File: config.mk
export PLATFORM = ihp-sg13g2
export DESIGN_NAME = cpt_ndigits_mod_flat
export DESIGN_NICKNAME = d
export VERILOG_FILES = /design/src/rtl/cpt_pkg.sv /design/src/rtl/cpt_ndigits_mod_if.sv /design/src/rtl/cpt_digit.sv /design/src/rtl/cpt_ndigits_mod.sv /design/src/flat_wrapper.sv
export SDC_FILE = /design/constraint.sdc
export NUM_CORES = 1
export LEC_CHECK = 0
export ABC_AREA = 1
export ABC_CLOCK_PERIOD_IN_PS = 1100
export BUFFER_PORTS_ARGS = -buffer_cell sg13g2_buf_2
export CORE_MARGIN = 20
export CORE_UTILIZATION = 51
export CTS_CLUSTER_DIAMETER = 30
export DETAILED_ROUTE_END_ITERATION = 10
export PLACE_DENSITY_LB_ADDON = 0.3
export SLEW_MARGIN = 25
export SYNTH_ARGS = -nofsm -noshare
export SYNTH_HDL_FRONTEND = slang
export SYNTH_HIERARCHICAL = 1
export SYNTH_SLANG_ARGS = --single-unit
File: constraint.sdc
create_clock -name Clk -period 1.1 [get_ports Clk]
set_input_delay 0 -clock Clk [delete_from_list [all_inputs] [get_ports Clk]]
set_output_delay 0 -clock Clk [all_outputs]
set_load 0.03 [all_outputs]
File: src/rtl/cpt_pkg.sv
// Shared constants and helpers for the cascaded modulo counter.
package cpt_pkg;

  localparam int DEF_DIGIT_WIDTH  = 4;
  localparam int DEF_NUM_DIGITS   = 4;
  localparam int DEF_MODULO_VALUE = 10;

  // Clamp a loaded digit into the legal range 0..modulo-1.
  function automatic logic [31:0] clampDigit(input logic [31:0] val,
                                             input logic [31:0] modulo);
    if (val >= modulo) return modulo - 32'd1;
    return val;
  endfunction

  // Bit position of the LSB of digit idx inside a packed digit vector.
  function automatic int digitLsb(input int idx, input int width);
    return idx * width;
  endfunction

endpackage

File: src/rtl/cpt_ndigits_mod_if.sv
// Command/status bundle of the cascaded counter.
// With CPT_CAPTURE_EN defined the bundle also carries Capture/CapQ.
interface cpt_ndigits_mod_if
  import cpt_pkg::*;
#(
  parameter int W = DEF_NUM_DIGITS * DEF_DIGIT_WIDTH
);
  logic         En;
  logic         Up;
  logic         Clear;
  logic         Load;
  logic [W-1:0] LoadVal;
  logic [W-1:0] Q;
  logic         TC;
  logic         Overflow;
`ifdef CPT_CAPTURE_EN
  logic         Capture;
  logic [W-1:0] CapQ;

  modport master (output En, Up, Clear, Load, LoadVal, Capture,
                  input  Q, TC, Overflow, CapQ);
  modport slave  (input  En, Up, Clear, Load, LoadVal, Capture,
                  output Q, TC, Overflow, CapQ);
`else
  modport master (output En, Up, Clear, Load, LoadVal,
                  input  Q, TC, Overflow);
  modport slave  (input  En, Up, Clear, Load, LoadVal,
                  output Q, TC, Overflow);
`endif
endinterface

File: src/rtl/cpt_digit.sv
// One modulo digit: clear / clamped load / step up or down with wrap.
// Arithmetic is one bit wider than the digit so the wrap test is exact
// even when the modulus equals 2**DIGIT_WIDTH.
module cpt_digit
  import cpt_pkg::*;
#(
  parameter int DIGIT_WIDTH     = DEF_DIGIT_WIDTH,
  parameter int MODULO_VALUE    = DEF_MODULO_VALUE,
  parameter int CLK_ACTIVE_EDGE = 1
) (
  input  logic                   Clk,
  input  logic                   Reset,
  input  logic                   Clear,
  input  logic                   Load,
  input  logic [DIGIT_WIDTH-1:0] LoadDigit,
  input  logic                   Step,
  input  logic                   Up,
  output logic [DIGIT_WIDTH-1:0] Digit,
  output logic                   AtMax,
  output logic                   AtZero
);
  localparam int                   EW    = DIGIT_WIDTH + 1;
  localparam logic [DIGIT_WIDTH-1:0] MAX_D = DIGIT_WIDTH'(MODULO_VALUE - 1);

  logic [EW-1:0]          digitExt;
  logic [EW-1:0]          incExt;
  logic [EW-1:0]          decExt;
  logic [DIGIT_WIDTH-1:0] loadClamped;
  logic [DIGIT_WIDTH-1:0] digitNext;

  assign digitExt    = {1'b0, Digit};
  assign incExt      = digitExt + EW'(1);
  assign decExt      = digitExt - EW'(1);
  assign AtMax       = (Digit == MAX_D);
  assign AtZero      = (Digit == '0);
  assign loadClamped = DIGIT_WIDTH'(clampDigit(32'(LoadDigit), 32'(MODULO_VALUE)));

  // Next digit value: Clear beats Load beats Step; otherwise hold.
  always_comb begin
    digitNext = Digit;
    if (Clear) begin
      digitNext = '0;
    end else if (Load) begin
      digitNext = loadClamped;
    end else if (Step) begin
      if (Up) begin
        digitNext = (incExt == EW'(MODULO_VALUE)) ? '0 : incExt[DIGIT_WIDTH-1:0];
      end else begin
        digitNext = decExt[DIGIT_WIDTH] ? MAX_D : decExt[DIGIT_WIDTH-1:0];
      end
    end
  end

  if (CLK_ACTIVE_EDGE != 0) begin : gRise
    // Digit register on the rising edge, asynchronously cleared.
    always_ff @(posedge Clk or posedge Reset) begin
      if (Reset) Digit <= '0;
      else       Digit <= digitNext;
    end
  end else begin : gFall
    // Digit register on the falling edge, asynchronously cleared.
    always_ff @(negedge Clk or posedge Reset) begin
      if (Reset) Digit <= '0;
      else       Digit <= digitNext;
    end
  end

endmodule

File: src/rtl/cpt_ndigits_mod.sv
// Multi-digit cascaded modulo counter (e.g. BCD) with enable, direction,
// clear, clamped parallel load, combinational terminal count and a sticky
// overflow flag. Optional macro CPT_CAPTURE_EN adds a snapshot register
// CapQ that grabs the pre-update count when Capture is high.
module cpt_ndigits_mod
  import cpt_pkg::*;
#(
  parameter int DIGIT_WIDTH     = DEF_DIGIT_WIDTH,
  parameter int NUM_DIGITS      = DEF_NUM_DIGITS,
  parameter int MODULO_VALUE    = DEF_MODULO_VALUE,
  parameter int CLK_ACTIVE_EDGE = 1
) (
  input  logic Clk,
  input  logic Reset,
  cpt_ndigits_mod_if.slave bus
);
  localparam int QW = NUM_DIGITS * DIGIT_WIDTH;

  logic [NUM_DIGITS:0]   carryUp;
  logic [NUM_DIGITS:0]   borrowDn;
  logic [NUM_DIGITS-1:0] atMax;
  logic [NUM_DIGITS-1:0] atZero;
  logic [NUM_DIGITS-1:0] step;
  logic [QW-1:0]         qInt;
  logic                  ovfReg;
  logic                  ovfNext;
  logic                  tcInt;

  // A digit moves only when every lower digit is at its wrap point for
  // the current direction; the chain is rebuilt from Q and Up each cycle.
  assign carryUp[0]  = 1'b1;
  assign borrowDn[0] = 1'b1;

  for (genvar i = 0; i < NUM_DIGITS; i++) begin : gDigit
    assign carryUp[i+1]  = carryUp[i]  & atMax[i];
    assign borrowDn[i+1] = borrowDn[i] & atZero[i];
    assign step[i]       = bus.En & (bus.Up ? carryUp[i] : borrowDn[i]);

    cpt_digit #(
      .DIGIT_WIDTH    (DIGIT_WIDTH),
      .MODULO_VALUE   (MODULO_VALUE),
      .CLK_ACTIVE_EDGE(CLK_ACTIVE_EDGE)
    ) uDigit (
      .Clk      (Clk),
      .Reset    (Reset),
      .Clear    (bus.Clear),
      .Load     (bus.Load),
      .LoadDigit(bus.LoadVal[digitLsb(i, DIGIT_WIDTH) +: DIGIT_WIDTH]),
      .Step     (step[i]),
      .Up       (bus.Up),
      .Digit    (qInt[digitLsb(i, DIGIT_WIDTH) +: DIGIT_WIDTH]),
      .AtMax    (atMax[i]),
      .AtZero   (atZero[i])
    );
  end

  assign tcInt        = bus.En & (bus.Up ? carryUp[NUM_DIGITS] : borrowDn[NUM_DIGITS]);
  assign bus.TC       = tcInt;
  assign bus.Q        = qInt;
  assign bus.Overflow = ovfReg;

  // Sticky wrap flag: cleared by Clear, frozen during Load, set on a full wrap.
  always_comb begin
    ovfNext = ovfReg;
    if (bus.Clear)      ovfNext = 1'b0;
    else if (bus.Load)  ovfNext = ovfReg;
    else if (tcInt)     ovfNext = 1'b1;
  end

`ifdef CPT_CAPTURE_EN
  logic [QW-1:0] capReg;
  logic [QW-1:0] capNext;

  assign bus.CapQ = capReg;

  // Snapshot takes the count as it stood before this edge's update.
  always_comb begin
    capNext = capReg;
    if (bus.Capture) capNext = qInt;
  end
`endif

  if (CLK_ACTIVE_EDGE != 0) begin : gRegRise
    // Overflow register on the rising edge.
    always_ff @(posedge Clk or posedge Reset) begin
      if (Reset) ovfReg <= 1'b0;
      else       ovfReg <= ovfNext;
    end
`ifdef CPT_CAPTURE_EN
    // Capture register on the rising edge.
    always_ff @(posedge Clk or posedge Reset) begin
      if (Reset) capReg <= '0;
      else       capReg <= capNext;
    end
`endif
  end else begin : gRegFall
    // Overflow register on the falling edge.
    always_ff @(negedge Clk or posedge Reset) begin
      if (Reset) ovfReg <= 1'b0;
      else       ovfReg <= ovfNext;
    end
`ifdef CPT_CAPTURE_EN
    // Capture register on the falling edge.
    always_ff @(negedge Clk or posedge Reset) begin
      if (Reset) capReg <= '0;
      else       capReg <= capNext;
    end
`endif
  end

endmodule

File: src/flat_wrapper.sv
// flat-port wrapper written by rule: the top's interface ports become plain ports
module cpt_ndigits_mod_flat import cpt_pkg::*;
#(
  parameter int DIGIT_WIDTH     = DEF_DIGIT_WIDTH,
  parameter int NUM_DIGITS      = DEF_NUM_DIGITS,
  parameter int MODULO_VALUE    = DEF_MODULO_VALUE,
  parameter int CLK_ACTIVE_EDGE = 1
)
  (Clk, Reset, bus_En, bus_Up, bus_Clear, bus_Load, bus_LoadVal, bus_Q, bus_TC, bus_Overflow);
  cpt_ndigits_mod_if #(.W(16)) bus_i ();
  input  logic Clk;
  input  logic Reset;
  input wire logic [$bits(bus_i.En)-1:0] bus_En;
  input wire logic [$bits(bus_i.Up)-1:0] bus_Up;
  input wire logic [$bits(bus_i.Clear)-1:0] bus_Clear;
  input wire logic [$bits(bus_i.Load)-1:0] bus_Load;
  input wire logic [$bits(bus_i.LoadVal)-1:0] bus_LoadVal;
  output wire logic [$bits(bus_i.Q)-1:0] bus_Q;
  output wire logic [$bits(bus_i.TC)-1:0] bus_TC;
  output wire logic [$bits(bus_i.Overflow)-1:0] bus_Overflow;
  assign bus_i.En = bus_En;
  assign bus_i.Up = bus_Up;
  assign bus_i.Clear = bus_Clear;
  assign bus_i.Load = bus_Load;
  assign bus_i.LoadVal = bus_LoadVal;
  assign bus_Q = bus_i.Q;
  assign bus_TC = bus_i.TC;
  assign bus_Overflow = bus_i.Overflow;
  cpt_ndigits_mod #(.DIGIT_WIDTH(DIGIT_WIDTH), .NUM_DIGITS(NUM_DIGITS), .MODULO_VALUE(MODULO_VALUE), .CLK_ACTIVE_EDGE(CLK_ACTIVE_EDGE)) u_core (.Clk(Clk), .Reset(Reset), .bus(bus_i));
endmodule
File: ihp-sg13g2_excerpts/config.mk
# Excerpt of ihp-sg13g2/config.mk
# A value set with ?= is a default, which the design's own settings replace.
export DONT_USE_CELLS += \
sg13g2_lgcp_1 \
sg13g2_sighold \
sg13g2_slgcp_1 \
sg13g2_dfrbp_2
export IO_PLACER_V ?= Metal2
export IO_PLACER_H ?= Metal3
export CORE_MARGIN ?= 17.5
export PLACE_DENSITY ?= 0.65
export MIN_ROUTING_LAYER    ?= Metal2
export MAX_ROUTING_LAYER    ?= Metal5
File: ihp-sg13g2_excerpts/tech.lef
# Excerpt of ihp-sg13g2/lef/sg13g2_tech.lef
LAYER Metal2
  TYPE ROUTING ;
  DIRECTION VERTICAL ;
  PITCH 0.48 ;
  WIDTH 0.20 ;
END Metal2
LAYER Metal3
  TYPE ROUTING ;
  DIRECTION HORIZONTAL ;
  PITCH 0.42 ;
  WIDTH 0.20 ;
END Metal3
LAYER Metal4
  TYPE ROUTING ;
  DIRECTION VERTICAL ;
  PITCH 0.48 ;
  WIDTH 0.20 ;
END Metal4
LAYER Metal5
  TYPE ROUTING ;
  DIRECTION HORIZONTAL ;
  PITCH 0.42 ;
  WIDTH 0.20 ;
END Metal5
# Excerpt of ihp-sg13g2/lef/sg13g2_stdcell.lef
SITE CoreSite
  CLASS CORE ;
  SIZE 0.48 BY 3.78 ;
END CoreSite
File: ihp-sg13g2_excerpts/setRC.tcl
# Excerpt of ihp-sg13g2/setRC.tcl
# kohm/um and pF/um, for estimates until the routed wires are extracted.
set_layer_rc -layer Metal2 -resistance 2.53519E-03 -capacitance 1.69121E-04
set_layer_rc -layer Metal3 -resistance 1.54329E-03 -capacitance 1.82832E-04
set_layer_rc -layer Metal4 -resistance 6.31424E-04 -capacitance 1.66454E-04
set_layer_rc -layer Metal5 -resistance 6.84051E-04 -capacitance 8.57431E-05
set_wire_rc -signal -resistance 2.07259E-03 -capacitance 1.73072E-04
set_wire_rc -clock -resistance 2.48603E-03 -capacitance 1.44812E-04
File: ihp-sg13g2_excerpts/cells.lib
/* Excerpt of the cell library that the flow read, with its values unchanged. It holds, for a
   selection of cell families, the type with the most instances after synthesis of run 1. Some cells
   of the worst setup path after layout of run 1 are included. Some of that path's arcs have their
   delay table, with only the index points near the path's slews and loads. The other tables are
   samples, cut to their first index points. Everything else is left out. */
/* ihp-sg13g2/lib/sg13g2_stdcell_typ_1p20V_25C.lib */
library (sg13g2_stdcell_typ_1p20V_25C) {
  delay_model : table_lookup;
  capacitive_load_unit (1,pf);
  leakage_power_unit : "1pW";
  time_unit : "1ns";
  voltage_unit : "1V";
  nom_temperature : 25;
  nom_voltage : 1.2;
  operating_conditions (sg13g2_stdcell_typ_1p20V_25C) {
    process : 1;
    temperature : 25;
    voltage : 1.2;
  }
  power_lut_template (POWER_7x7ds1) {
    variable_1 : input_transition_time;
    variable_2 : total_output_net_capacitance;
  }
  lu_table_template (TIMING_DELAY_7x7ds1) {
    variable_1 : input_net_transition;
    variable_2 : total_output_net_capacitance;
  }
  cell (sg13g2_a21oi_1) {
    area : 9.072;
    cell_leakage_power : 114.477;
    pin (Y) {
      direction : "output";
      function : "!((A1*A2)+B1)";
      timing () {
        related_pin : "A1";
        timing_sense : negative_unate;
        timing_type : combinational;
        cell_rise (TIMING_DELAY_7x7ds1) {
          index_1 ("0.0966, 0.174");
          index_2 ("0.001, 0.0234, 0.039");
          values ( \
            "0.0726478, 0.211162, 0.301619", \
            "0.0867366, 0.238452, 0.33006" \
          );
        }
      }
    }
    pin (A1) {
      direction : "input";
      capacitance : 0.00301392;
      rise_capacitance : 0.00298592;
      fall_capacitance : 0.00304192;
    }
    pin (A2) {
      direction : "input";
      capacitance : 0.00304949;
      rise_capacitance : 0.00309582;
      fall_capacitance : 0.00300316;
    }
    pin (B1) {
      direction : "input";
      capacitance : 0.00287829;
      rise_capacitance : 0.0029488;
      fall_capacitance : 0.00280779;
    }
  }
  cell (sg13g2_buf_1) {
    area : 7.2576;
    pin (X) {
      direction : "output";
      function : "A";
      timing () {
        related_pin : "A";
        timing_sense : positive_unate;
        timing_type : combinational;
        cell_rise (TIMING_DELAY_7x7ds1) {
          index_1 ("0.0186, 0.0966");
          index_2 ("0.001, 0.0234");
          values ( \
            "0.0497009, 0.115315", \
            "0.0829743, 0.149228" \
          );
        }
      }
    }
    pin (A) {
      direction : "input";
      capacitance : 0.00226339;
      rise_capacitance : 0.00229273;
      fall_capacitance : 0.00223405;
    }
  }
  cell (sg13g2_buf_2) {
    area : 9.072;
    pin (X) {
      direction : "output";
      function : "A";
      timing () {
        related_pin : "A";
        timing_sense : positive_unate;
        timing_type : combinational;
        cell_rise (TIMING_DELAY_7x7ds1) {
          index_1 ("0.0186, 0.0966");
          index_2 ("0.001, 0.0468");
          values ( \
            "0.0560683, 0.126202", \
            "0.0935084, 0.164723" \
          );
        }
      }
    }
    pin (A) {
      direction : "input";
      capacitance : 0.00261926;
      rise_capacitance : 0.002663;
      fall_capacitance : 0.00257552;
    }
  }
  cell (sg13g2_dfrbpq_2) {
    area : 50.8032;
    pin (Q) {
      direction : "output";
      function : "IQ";
      timing () {
        related_pin : "CLK";
        timing_sense : non_unate;
        timing_type : rising_edge;
        cell_fall (TIMING_DELAY_7x7ds1) {
          index_1 ("0.0186, 0.0966, 0.174");
          index_2 ("0.001, 0.0468");
          values ( \
            "0.166796, 0.229169", \
            "0.204373, 0.266674", \
            "0.229688, 0.291984" \
          );
        }
      }
    }
    pin (CLK) {
      direction : "input";
      capacitance : 0.00277906;
      rise_capacitance : 0.00297907;
      fall_capacitance : 0.00254571;
    }
    pin (D) {
      direction : "input";
      capacitance : 0.00142328;
      rise_capacitance : 0.00141333;
      fall_capacitance : 0.00143324;
    }
    pin (RESET_B) {
      direction : "input";
      capacitance : 0.00513072;
      rise_capacitance : 0.00514108;
      fall_capacitance : 0.00512209;
    }
    ff (IQ,IQN) {
      clear : "RESET_B'";
      clocked_on : "CLK";
      next_state : "D";
    }
  }
  cell (sg13g2_inv_1) {
    area : 5.4432;
    cell_leakage_power : 63.0032;
    pin (Y) {
      direction : "output";
      function : "!(A)";
    }
    pin (A) {
      direction : "input";
      capacitance : 0.00286745;
      rise_capacitance : 0.0029192;
      fall_capacitance : 0.00281571;
    }
  }
  cell (sg13g2_inv_2) {
    area : 7.2576;
    pin (Y) {
      direction : "output";
      function : "!(A)";
      timing () {
        related_pin : "A";
        timing_sense : negative_unate;
        timing_type : combinational;
        cell_fall (TIMING_DELAY_7x7ds1) {
          index_1 ("0.0186, 0.0966");
          index_2 ("0.001, 0.0468");
          values ( \
            "0.0173028, 0.0716669", \
            "0.0342181, 0.117249" \
          );
        }
      }
    }
    pin (A) {
      direction : "input";
      capacitance : 0.00567488;
      rise_capacitance : 0.0057764;
      fall_capacitance : 0.00557335;
    }
  }
  cell (sg13g2_nand2_1) {
    area : 7.2576;
    cell_leakage_power : 81.2456;
    pin (Y) {
      direction : "output";
      function : "!(A*B)";
      internal_power () {
        related_pin : "B";
        rise_power (POWER_7x7ds1) {
          index_1 ("0.0186, 0.0966, 0.174");
          index_2 ("0.001, 0.0234");
          values ( \
            "0.00191815, 0.00206323", \
            "0.00176814, 0.00192937", \
            "0.00188254, 0.00186873" \
          );
        }
      }
    }
    pin (A) {
      direction : "input";
      capacitance : 0.00288593;
      rise_capacitance : 0.00292764;
      fall_capacitance : 0.00284422;
    }
    pin (B) {
      direction : "input";
      capacitance : 0.00297812;
      rise_capacitance : 0.00309603;
      fall_capacitance : 0.0028602;
    }
  }
  cell (sg13g2_nand2_2) {
    area : 10.8864;
    pin (Y) {
      direction : "output";
      function : "!(A*B)";
      timing () {
        related_pin : "A";
        timing_sense : negative_unate;
        timing_type : combinational;
        cell_fall (TIMING_DELAY_7x7ds1) {
          index_1 ("0.0186, 0.0966");
          index_2 ("0.001, 0.0468, 0.078");
          values ( \
            "0.027759, 0.128487, 0.194985", \
            "0.0486642, 0.169885, 0.237191" \
          );
        }
      }
    }
    pin (A) {
      direction : "input";
      capacitance : 0.00559162;
      rise_capacitance : 0.00568422;
      fall_capacitance : 0.00549903;
    }
    pin (B) {
      direction : "input";
      capacitance : 0.00571313;
      rise_capacitance : 0.00595231;
      fall_capacitance : 0.00547395;
    }
  }
  cell (sg13g2_nor2_2) {
    area : 10.8864;
    pin (Y) {
      direction : "output";
      function : "!(A+B)";
      timing () {
        related_pin : "B";
        timing_sense : negative_unate;
        timing_type : combinational;
        cell_rise (TIMING_DELAY_7x7ds1) {
          index_1 ("0.0186, 0.0966, 0.174");
          index_2 ("0.001, 0.0234, 0.039");
          values ( \
            "0.0310609, 0.0993172, 0.144975", \
            "0.0515849, 0.133242, 0.179925", \
            "0.062146, 0.161613, 0.212425" \
          );
        }
      }
    }
    pin (A) {
      direction : "input";
      capacitance : 0.00580332;
      rise_capacitance : 0.0057576;
      fall_capacitance : 0.00584904;
    }
    pin (B) {
      direction : "input";
      capacitance : 0.00560432;
      rise_capacitance : 0.00575112;
      fall_capacitance : 0.00545751;
    }
  }
}
[Yosys cells after proc, flatten, opt, wreduce, memory -nomap -nowiden]
Cells that the tools add are included.
Storage, ports and cells
  bits in registers: 17
  bits in latches: 0
  bits in writable memories: 0
  bits in read-only memories: 0
  bits of input ports: 22
  word-level logic and storage cells: 89
  memories: 0
Operators by class
  add/sub/neg operators: 8
  multiply operators: 0
  divide/modulo/power cells: 0
  $lt $le $gt $ge: 4
  eq/ne operators: 9
  shifts and indexed selects: 0
  muxes and demuxes: 43
  bitwise operators: 10
  reduce and logical (&&, ||, !) cells: 10
Operators by type and width (count)
  $mux 4: 32
  $add 4x1->5 const B: 4
  $eq 5x4->1 const B: 4
  $sub 4x1->5 const B: 4
  $eq 4x4->1 const B: 4
  $ge 4x4->1 const B: 4
  $logic_not 4->1: 4
  $reduce_bool 3->1: 4
  $mux 1: 11
  $and 1x1->1: 10
  $ne 2x2->1 const B: 1
  $reduce_and 2->1: 1
  $reduce_bool 2->1: 1

[Depth between registers and ports, before layout]
Gate-level depths: netlist of run 1.
  depth in word-level cells: 9
  depth in mapped cells: 11
  mapped depth without buffers: 11

[Hierarchy]
The synthesis of run 1 kept the hierarchy.
By module, submodules not included
  cpt_digit: times used 4, cells each 61, area an instance 691.3 µm², seq. area each 196.0 µm²
  cpt_ndigits_mod: times used 1, cells each 22, area an instance 223.2 µm², seq. area each 49.0 µm²

[Worst setup path after synthesis of run 1]
OpenSTA, ideal clock, no wires.
  path type: reg-to-reg
  start point: register u_core.gDigit[0].uDigit.Digit[1]
  end point: register u_core.gDigit[3].uDigit.Digit[2]
  arrival: 1099 ps
  data required time: 973 ps
  slack: -127 ps
  stages on the path, launching flop included: 12
  period minus slack after synthesis: 1227 ps
  cells stage by stage: dfrbpq_1 -> nor2_2 -> nand2_2 -> nor2_2 -> inv_2 -> nor2_2 -> nand3_1 -> a21oi_1 -> inv_1 -> a21oi_2 -> nand2b_1 -> o21ai_1
On the way
  longest elaborated chain between the ends: 6
  elaborated cells between the ends (all ways): 9
  classes of those cells: eq/ne: 1; mux: 1; bitwise: 5; reduce/logical: 2
Ends and longest elaborated chain
  start: declaration: RTL line cpt_digit.sv:18  | output logic [DIGIT_WIDTH-1:0] Digit,
  start signal: assignment: RTL line cpt_digit.sv:58  | else Digit <= digitNext;
  $logic_not 4->1: RTL line cpt_digit.sv:35  | assign AtZero = (Digit == '0);
  named net u_core.atZero[0]: RTL line cpt_ndigits_mod.sv:22  | logic [NUM_DIGITS-1:0] atZero;
  $and 1x1->1 (2 in series): RTL line cpt_ndigits_mod.sv:36  | assign borrowDn[i+1] = borrowDn[i] & atZero[i];
  $mux 1: RTL line cpt_ndigits_mod.sv:37  | assign step[i] = bus.En & (bus.Up ? carryUp[i] : borrowDn[i]);
  $and 1x1->1: RTL line cpt_ndigits_mod.sv:37
  named net u_core.step[3]: RTL line cpt_ndigits_mod.sv:23  | logic [NUM_DIGITS-1:0] step;
  $reduce_bool 3->1 (no line)
  end signal: assignment: RTL line cpt_digit.sv:58
  end: declaration: RTL line cpt_digit.sv:18
The timed path passes the listed nets, and every way through them passes these cells.
A chain may end at the register's enable or synchronous reset.

[Final worst setup path of run 1]
  start point: register u_core.gDigit[0].uDigit.Digit[0]
  end point: output port bus_TC
On the way
  longest elaborated chain between the ends: 6
  elaborated cells between the ends (all ways): 10
  classes of those cells: eq/ne: 1; mux: 1; bitwise: 7; reduce/logical: 1
Ends and longest elaborated chain
  $logic_not 4->1: RTL line cpt_digit.sv:35
  named net u_core.atZero[0]: RTL line cpt_ndigits_mod.sv:22
  $and 1x1->1 (3 in series): RTL line cpt_ndigits_mod.sv:36
  $mux 1: RTL line cpt_ndigits_mod.sv:57  | assign tcInt = bus.En & (bus.Up ? carryUp[NUM_DIGITS] : borrowDn[NUM_DIGITS]);
  $and 1x1->1: RTL line cpt_ndigits_mod.sv:57
  end: declaration: RTL line flat_wrapper.sv:19  | output wire logic [$bits(bus_i.TC)-1:0] bus_TC;
The timed path passes the listed nets, and every way through them passes these cells.

[Use of the excerpt's cells after synthesis of run 1]
Instances and area
  nand2_1: count 50, area 362.9 µm²
  nand2_2: count 29, area 315.7 µm²
  a21oi_1: count 29, area 263.1 µm²
  inv_1: count 29, area 157.9 µm²
  nor2_2: count 21, area 228.6 µm²
  inv_2: count 13, area 94.3 µm²
  types not in the excerpt (12): count 95, area 1565.8 µm²
  total: count 266, area 2988.3 µm²

[Cell delays on the worst setup path of the routed design of run 1]
Loads are pin plus wire capacitance. Wire resistance can move a delay away from a plain table lookup.
Start of the path
  path type: reg-to-output
  clock arrival at the launching flip-flop: 0.1885 ns
Arc by arc
  dfrbpq_2: arc CLK->Q, edges rise->fall, wire delay to the input 0.0000 ns, input slew 0.0403 ns, load 0.0215 pF, cell delay 0.2051 ns
  nor2_2: arc B->Y, edges fall->rise, wire delay to the input 0.0002 ns, input slew 0.0454 ns, load 0.0115 pF, cell delay 0.0721 ns
  nand2_2: arc A->Y, edges rise->fall, wire delay to the input 0.0001 ns, input slew 0.0664 ns, load 0.0102 pF, cell delay 0.0633 ns
  nor2_2: arc B->Y, edges fall->rise, wire delay to the input 0.0001 ns, input slew 0.0487 ns, load 0.0116 pF, cell delay 0.0735 ns
  inv_2: arc A->Y, edges rise->fall, wire delay to the input 0.0001 ns, input slew 0.0673 ns, load 0.0066 pF, cell delay 0.0367 ns
  nor2_2: arc B->Y, edges fall->rise, wire delay to the input 0.0001 ns, input slew 0.0240 ns, load 0.0142 pF, cell delay 0.0730 ns
  buf_1: arc A->X, edges rise->rise, wire delay to the input 0.0001 ns, input slew 0.0774 ns, load 0.0058 pF, cell delay 0.0889 ns
  nand4_1: arc A->Y, edges rise->fall, wire delay to the input 0.0001 ns, input slew 0.0346 ns, load 0.0074 pF, cell delay 0.1137 ns
  a21oi_1: arc A1->Y, edges fall->rise, wire delay to the input 0.0001 ns, input slew 0.1204 ns, load 0.0068 pF, cell delay 0.1142 ns
  buf_2: arc A->X, edges rise->rise, wire delay to the input 0.0001 ns, input slew 0.0876 ns, load 0.0330 pF, cell delay 0.1385 ns
At the end point
  arrival: 1.1688 ns
  data required time: 1.1000 ns
  slack: -0.0688 ns

==> flow_summary.yaml, run 1 <==
yosys:
  syn_area_um2: 2990
  syn_inst: 266
  synth_warnings: 8
  synth_seq_area_share: 0.279
  syn_area_per_cell_um2: 11.2
  yosys_register_bits: 17
  ys_types: 18
  synthesis.nets: 288
clocking:
  root_buffer: "buf_4"
  cts_tree: "done"
  clock_sinks: 17
  insertion_delay_ns: 0.19
  clk_pin_slew_ns: 0.04
  cts_max_level: 2
  clockBufferDepth: 2
  cts_hold_buf: 0
  cts_inserted_buffers: 5
layout:
  layout-drive-gt1-share: 0.348
  utilization: 0.694
  area_growth_pct: 27.3
  multi_input_area_um2: 1920
  antenna_cells: 0
  layout.nets: 380
  seqCellArea_um2: 844
  fillers: 289
floorplan:
  core-area_um2: 5480
  row_count: 19
  die_area_um2: 13600
  n_tap_cell: 0
  die_w_um: 117
  die_h_um: 117
  ioPinCount: 40
  initial_core_util: 0.545
job:
  cap_violations: 0
min_path:
  hold_path_class: "in2reg"
  holdPathStages: 3
power:
  power_frac_seq: 0.528
  p_comb_frac: 0.292
  p_sw_frac: 0.283
  max-vdd-ir-drop_mv: 4.89
  power_density_nw_per_um2: 466
  p_int_mw: 1.27
  cellLeakagePower_nw: 126
  switchingPower_mw: 0.501
  clkPwrFrac: 0.181
  p_total_mw: 1.77
outcome:
  violations: "negative setup slack"
  status: "complete, but fails checks"
place:
  pre_cts_slack_ns: -0.0292
  hpwl_um: 5300
  place.gp.congestion: 0.509
  port-buffer-count: 39
setup_path:
  critPathKind: "reg2out"
  cp_num_buf_inv: 3
  cp_max_fo: 4
  end_kind: "primary output"
  critPathArrivalTime_ns: 1.17
  path_depth: 9
  crit_required_ns: 1.10
  path_cells: "nor2_2, nand2_2, nor2_2, inv_2, nor2_2, buf_1, nand4_1, a21oi_1, buf_2"
  slowest_stage: "dfrbpq_2"
  max_stage_delay_ns: 0.21
  r2r_cells: 11
  cp-start-kind: "flip-flop"
  critical_path.top_delay_family: "simple AND/OR/NAND/NOR gates"
  path_common_cell: "nor2_2"
routing:
  postRouteAntennaNets: 0
  drc: 0
  avgRoutedWirePerCell_um: 17.9
  wl_metal3_um: 2610
  routed_wl_um: 6430
  vias: 1898
  first_pass_iters: 4
  via_per_inst: 5.29
  drt-initial-drc-count: 94
  wl_metal2_um: 3670
  dr_wl_metal4_um: 150
timing:
  layout_worst_path_cycle_share: 1.06
  finalSetupViolations: 9
  drv_fanout: 0
  whs_ns: 0.0257
  drv_slew: 0
  fin_ws_ns: -0.0688
  period_needed_ns: 1.17
  finClkSkew_ns: 0.00455
  max_freq_ghz: 0.856
  finalSetupTns_ns: -0.294
  tightestPinTransition_ns: 0.257
  max_slew_margin: 0.898
  rsz0062_at_grt: "yes"
  final_hold_viol_count: 0
global_routing:
  grt_overflow_total: 0
  grt_usage: 0.0662
  grt_pass1_vias: 1867
  grt_max_degree: 9
  grt_pass1_wl_um: 10500
  grt_antenna_before_repair: 0
## per-stage QoR
| stage | cells | area, um^2 |
|---|---|---|
| floorplan | 266 | 3000 |
| global placement | 347 | 3660 |
| detailed placement | 347 | 3660 |
| CTS | 358 | 3780 |
| global route | 359 | 3800 |
| finish | 359 | 3800 |
## final cells by class
cell class	count	share of cell area
clock buffer	5	0.0191
clock inverter	3	0.00429
inverter	42	0.0677
multi-input combinational	207	0.505
sequential	17	0.222
timing repair buffer	85	0.182
## placed cells by master, fill, tap and decap left out, types with 11 or more instances in the layout
| cell type | instances |
|---|---|
| nor2_2 | 21 |
| a21oi_1 | 28 |
| inv_1 | 31 |
| buf_1 | 43 |
| buf_2 | 42 |
| nand3_1 | 11 |
| o21ai_1 | 24 |
| inv_2 | 13 |
| nand2_1 | 49 |
| nand2_2 | 30 |
| dfrbpq_1 | 11 |
## synth_stat cells
cell type / number / area [um^2]
a21o_1: 4 / 50.8
a21oi_1: 29 / 263
a21oi_2: 4 / 58.1
and2_1: 4 / 36.3
dfrbpq_1: 17 / 833
inv_1: 29 / 158
inv_2: 13 / 94.3
nand2_1: 50 / 363
nand2_2: 29 / 316
nand2b_1: 8 / 72.6
nand3_1: 11 / 99.8
nand4_1: 1 / 10.9
nor2_1: 9 / 65.3
nor2_2: 21 / 229
nor2b_1: 4 / 36.3
nor2b_2: 1 / 12.7
nor3_1: 8 / 72.6
o21ai_1: 24 / 218
## cell families after synthesis
kind of cell / Yosys count / synth area share
buffers and inverters: 42 / 0.0844
DFF: 17 / 0.279
and+or+nand+nor: 146 / 0.440
AOI/OAI and AO/OA: 61 / 0.197
## flip-flops by register name, indices dropped and copies added, names as in the netlist
signal                      cells
u_core/bus.Overflow             1
u_core/gDigit.uDigit/Digit     16
## routing by layer
metal	track usage	part of all wire
Metal5	0	0
Metal4	0	0.023
Metal3	0.0994	0.41
Metal2	0.175	0.57
## power by group through the flow
stage                     Combinational, mW  Clock, mW  Sequential, mW
final                                 0.517      0.321           0.935
after global routing                  0.572      0.359           0.938
after CTS                             0.506      0.331           0.934
after detailed placement              0.502          0           0.942
after global placement                0.495          0           0.941
after floorplan                       0.252          0           0.996
## tightest hold or removal path: cells and delay by family
family                 cells  cell delay, ns
AND/OR/NAND/NOR            1            0.05
buffers and inverters      1            0.08
AO/OA/AOI/OAI              1            0.05
## worst paths after layout
check / start / to / slack, ns
worst max-delay path: u_core/gDigit[0].uDigit/Digit[0] / bus_TC / -0.07
worst min-delay path: bus_En / u_core/bus.Overflow / 0.03
worst max register to register: u_core/gDigit[0].uDigit/Digit[0] / u_core/gDigit[3].uDigit/Digit[2] / -0.05
worst min register to register: u_core/bus.Overflow / u_core/bus.Overflow / 0.29
max in group asynchronous: Reset / u_core/gDigit[0].uDigit/Digit[1] / 0.92
min in group asynchronous: Reset / u_core/bus.Overflow / 0.06
## timing repair
action	4_1_cts	5_1_grt
gates cloned	0	0
resized for setup	2	4
pin swaps	1	8
setup endpoints to repair	7	14
setup buffers	3	3
Power figures use the tool's default switching activity.
==> run 2, diff against run 1 <==
- SETUP_SLACK_MARGIN: not set -> 0.3
==> run 2 against run 1 <==
Effect of this change:
- the flow still finishes with violations (negative setup slack)
- core utilization grew 1.7 points
- critical path depth grew 3
- combinational power grew 5.2%
- die area is the same
- critical endpoint is now u_core/gDigit[3].uDigit/Digit[0]
- highest routed layer unchanged
==> flow_summary.yaml, run 2 (synthesized netlist as in run 1, its figures left out) <==
timing:
  rsz0062_at_grt: "yes"
  max_slew_margin: 0.899
  finalSetupTns_ns: -0.890
  max_freq_ghz: 0.827
  period_needed_ns: 1.21
  finClkSkew_ns: 0.00507
  drv_slew: 0
  layout_worst_path_cycle_share: 1.10
  final_hold_viol_count: 0
  drv_fanout: 0
  fin_ws_ns: -0.110
  tightestPinTransition_ns: 0.254
  finalSetupViolations: 13
routing:
  vias: 1949
  postRouteAntennaNets: 0
  drc: 0
  first_pass_iters: 4
  routed_wl_um: 6890
  via_per_inst: 5.37
  avgRoutedWirePerCell_um: 19.0
  drt-initial-drc-count: 130
global_routing:
  grt_antenna_before_repair: 0
  grt_pass1_vias: 1900
  grt_max_degree: 9
  grt_pass1_wl_um: 10400
  grt_overflow_total: 0
  grt_usage: 0.0655
clocking:
  insertion_delay_ns: 0.19
  cts_tree: "done"
  clockBufferDepth: 2
  clock_sinks: 17
  cts_max_level: 2
  root_buffer: "buf_4"
  cts_inserted_buffers: 5
  clk_pin_slew_ns: 0.04
outcome:
  status: "complete, but fails checks"
  violations: "negative setup slack"
setup_path:
  critPathKind: "reg2reg"
  rr_endpoint: "u_core/gDigit[3].uDigit/Digit[0]"
  crit_required_ns: 1.16
  cp-start-kind: "flip-flop"
  end_kind: "flip-flop"
  r2r_cells: 12
  cp_max_fo: 3
  ff2ff_setup_slack_ns: -0.11
  r2r_start: "u_core/gDigit[0].uDigit/Digit[0]"
  critPathArrivalTime_ns: 1.27
layout:
  final_common_cell: "nand2_1"
  antenna_cells: 0
  utilization: 0.711
  finalInstanceArea_um2: 3900
  layout_common_cells: "nand2_1 (48), buf_2 (46), buf_1 (42)"
  largest-register: "u_core/gDigit.uDigit/Digit"
  largest_reg_flops: 16
  area_growth_pct: 30.4
  layout-drive-gt1-share: 0.388
  layout.nets: 384
  fillers: 300
power:
  max-vdd-ir-drop_mv: 4.87
  power_density_nw_per_um2: 462
  cellLeakagePower_nw: 120
place:
  port-buffer-count: 39
  placed_area_um2: 3620
  hpwl_um: 5250
  place.gp.congestion: 0.505
  pre_cts_slack_ns: -0.0685
min_path:
  holdPathStages: 3
  holdPathEnd: "u_core/bus.Overflow"
  worstHoldStart: "bus_En"
  hold_path_class: "in2reg"
floorplan:
  die_h_um: 117
  initial_core_util: 0.545
  ioPinCount: 40
  row_count: 19
  die_area_um2: 13600
  n_tap_cell: 0
  core-area_um2: 5480
  die_w_um: 117
job:
  cap_violations: 0
-- run 2: final cells by class --
class | instances | area [um^2] | area share
repair buffers | 89 | 746 | 0.191
clock buffers | 5 | 72.6 | 0.0186
multi-input cells | 207 | 1960 | 0.503
inverters | 42 | 256 | 0.0657
clock inverters | 3 | 16.3 | 0.00419
flip-flops and latches | 17 | 847 | 0.218
-- run 2: what timing repair did --
action | CTS | global route
setup buffers | 6 | 8
setup endpoints to repair | 17 | 17
resized for setup | 3 | 18
hold buffers | 0 | 0
pin swaps | 2 | 8
gates cloned | 0 | 0
-- run 2: how the worst max path moves through the flow --
stage	start	to	slack, ns	cells past startpoint
after floorplan	u_core/gDigit[0].uDigit/Digit[0]	u_core/gDigit[3].uDigit/Digit[2]	-0.05	11
after global placement	u_core/gDigit[0].uDigit/Digit[0]	u_core/gDigit[3].uDigit/Digit[2]	0.01	11
after detailed placement	u_core/gDigit[0].uDigit/Digit[0]	u_core/gDigit[3].uDigit/Digit[2]	-0.07	11
after CTS	u_core/gDigit[0].uDigit/Digit[0]	bus_TC	-0.05	9
after global routing	u_core/gDigit[0].uDigit/Digit[0]	bus_TC	-0.21	9
final	u_core/gDigit[0].uDigit/Digit[0]	u_core/gDigit[3].uDigit/Digit[0]	-0.11	12
-- run 2: per-stage QoR --
stage	hold slack, ns	cells	total power [mW]
detailed placement	0.217	341	1.44
global route	0.0452	363	1.89
global placement	0.217	341	1.43
finish	0.0293	363	1.80
CTS	0.0146	355	1.77
floorplan	0.0527	266	1.25
-- run 2: worst max-delay path, stage by stage (launching register included) --
cell and delay (ns):
dfrbpq_2 0.21, inv_2 0.04, nor2_2 0.06, and2_2 0.11, nand2_2 0.07, nor2b_2 0.09
nand2_1 0.09, a21oi_2 0.10, inv_2 0.04, a21oi_2 0.08, buf_2 0.10, o21ai_1 0.05
o21ai_1 0.04
-- run 2: layer usage --
metal   part of all wire  vias up  track usage  wire (um)
Metal1                 -     1051            -          -
Metal2              0.55      842        0.175       3810
Metal3              0.40       56       0.0975       2760
Metal4             0.046        0            0        319
Metal5                 0        -            0          0
-- run 2: report_power, final --
group | total, mW | internal (mW) | switching, mW
logic | 0.544 | 0.212 | 0.332
clock network | 0.319 | 0.175 | 0.144
registers | 0.937 | 0.901 | 0.0367
total | 1.80 | 1.29 | 0.512
==> run 3, diff against run 2 <==
- BUFFER_PORTS_ARGS: -buffer_cell sg13g2_buf_2 -> not set
- CELL_PAD_IN_SITES_DETAIL_PLACEMENT: not set -> 1
- CELL_PAD_IN_SITES_GLOBAL_PLACEMENT: not set -> 1
- CORE_UTILIZATION: 51 -> 42
- DONT_BUFFER_PORTS: not set -> 1
==> run 3 against run 2 <==
Effect of this change:
- combinational power is 8.3% lower
- sequential power barely moved
- the run ends with negative hold slack, negative setup slack unresolved
- sequential share of layout area rose by 1.3 points
- power decreased by 0.70%
- cell area fell by 5.5%
- largest cell class unchanged
- critical path type is now reg2out
- die area increased by 14%
==> flow_summary.yaml, run 3 (synthesized netlist as in run 1, its figures left out) <==
clocking:
  clk_pin_slew_ns: 0.05
  cts_inserted_buffers: 5
  clock_sinks: 17
  cts_tree: "done"
  cts_max_level: 2
  root_buffer: "buf_4"
  clockBufferDepth: 2
  insertion_delay_ns: 0.19
timing:
  finalSetupViolations: 10
  final_hold_viol_count: 3
  rsz0062_at_grt: "yes"
  drv_slew: 0
  fin_ws_ns: -0.0850
  max_slew_margin: 0.890
  whs_ns: -0.0377
  period_needed_ns: 1.19
  drv_fanout: 0
  finClkSkew_ns: 0.0123
  tightestPinTransition_ns: 0.276
  finalSetupTns_ns: -0.475
  layout_worst_path_cycle_share: 1.08
  max_freq_ghz: 0.844
layout:
  layout.nets: 349
  layout_common_cells: "nand2_1 (48), buf_1 (37), inv_1 (31), nand2_2 (31), a21oi_1 (26)"
  area_growth_pct: 23.2
  utilization: 0.552
  layout-drive-gt1-share: 0.311
  largest_reg_flops: 16
  final_common_cell: "nand2_1"
  fillers: 524
  largest-register: "u_core/gDigit.uDigit/Digit"
  finalInstanceArea_um2: 3680
  antenna_cells: 0
global_routing:
  grt_max_degree: 25
  grt_pass1_vias: 1932
  grt_antenna_before_repair: 0
  grt_overflow_total: 0
  grt_usage: 0.0670
  grt_pass1_wl_um: 12000
routing:
  first_pass_iters: 4
  drt-initial-drc-count: 79
  drc: 0
  avgRoutedWirePerCell_um: 23.8
  postRouteAntennaNets: 0
  via_per_inst: 5.67
  routed_wl_um: 7810
  vias: 1860
setup_path:
  path_cells: "inv_2, nor2_2, and2_1, nand2_2, nor2b_2, buf_1, nand3_1, a21oi_2, buf_8"
  critPathArrivalTime_ns: 1.19
  crit_required_ns: 1.10
  max_stage_delay_ns: 0.21
  critical_path.top_delay_family: "simple AND/OR/NAND/NOR gates"
  end_kind: "primary output"
  slowest_stage: "dfrbpq_2"
  cp-start-kind: "flip-flop"
  critPathKind: "reg2out"
  cp_num_buf_inv: 3
  cp_max_fo: 3
min_path:
  hold_path_class: "in2reg"
floorplan:
  initial_core_util: 0.448
  die_h_um: 124
  die_area_um2: 15500
  core-area_um2: 6670
  die_w_um: 124
  row_count: 21
  n_tap_cell: 0
  ioPinCount: 40
place:
  hpwl_um: 5720
  place.gp.congestion: 0.503
  placed_area_um2: 3280
  port-buffer-count: 0
outcome:
  status: "complete, but fails checks"
  violations: "negative hold slack, negative setup slack"
power:
  max-vdd-ir-drop_mv: 5.82
  power_frac_seq: 0.525
  power_density_nw_per_um2: 486
  p_comb_frac: 0.279
  p_int_mw: 1.26
  switchingPower_mw: 0.523
  p_sw_frac: 0.292
  cellLeakagePower_nw: 168
  clkPwrFrac: 0.196
job:
  cap_violations: 0
[run 3: worst paths after layout]
| check | from | end | slack (ns) | depth (start not counted) |
|---|---|---|---|---|
| min in group asynchronous | Reset | u_core/gDigit[3].uDigit/Digit[2] | 0.02 | 1 |
| max in group asynchronous | Reset | u_core/bus.Overflow | 0.77 | 2 |
| min | bus_Load | u_core/gDigit[0].uDigit/Digit[2] | -0.04 | 3 |
| min reg2reg | u_core/gDigit[1].uDigit/Digit[0] | u_core/gDigit[1].uDigit/Digit[0] | 0.33 | 2 |
| max reg2reg | u_core/gDigit[0].uDigit/Digit[0] | u_core/bus.Overflow | -0.09 | 11 |
| max | u_core/gDigit[0].uDigit/Digit[0] | bus_TC | -0.09 | 9 |
[run 3: cell type report]
type	instances	area [um^2]	area share
inverters	42	254	0.0690
multi-input cells	207	1960	0.533
clock buffers	5	72.6	0.0197
clock inverters	3	16.3	0.00444
flip-flops and latches	17	847	0.230
repair buffers	54	528	0.143
[run 3: stage by stage]
| step | power [mW] | cells | setup slack [ns] |
|---|---|---|---|
| 5_1_grt | 1.87 | 328 | -0.183 |
| 2_1_floorplan | 1.25 | 266 | -0.0469 |
| 6_report | 1.79 | 328 | -0.0850 |
| 4_1_cts | 1.76 | 322 | -0.0468 |
| 3_5_place_dp | 1.37 | 302 | -0.0776 |
| 3_3_place_gp | 1.36 | 302 | -0.0175 |
[run 3: what timing repair did]
action,4_1_cts,5_1_grt
endpoints found under the setup margin,18,18
resized for setup,13,13
setup buffers,5,5
endpoints found under the hold margin,17,1
hold buffers,7,1
pin swaps,2,5
[run 3: worst register-to-register path, delay by kind of cell (launching register included)]
family                 cells  stage delay [ns]
AND/OR/NAND/NOR            7             0.55
flip-flops                 1             0.21
buffers and inverters      3             0.23
AO/OA/AOI/OAI              1             0.07
[run 3: power groups by stage]
stage          clock network, mW  logic (mW)  registers, mW
2_1_floorplan                  0       0.252          0.999
3_3_place_gp                   0       0.416          0.946
3_5_place_dp                   0       0.426          0.949
4_1_cts                    0.346       0.475          0.939
5_1_grt                    0.381       0.549          0.943
6_report                   0.350       0.499          0.938
[run 3: metal layers]
metal | track usage | wire (um) | up-vias
Metal1 | - | - | 988
Metal2 | 0.174 | 4400 | 847
Metal3 | 0.103 | 3300 | 25
Metal4 | 0 | 110 | 0
Metal5 | 0 | 0 | -
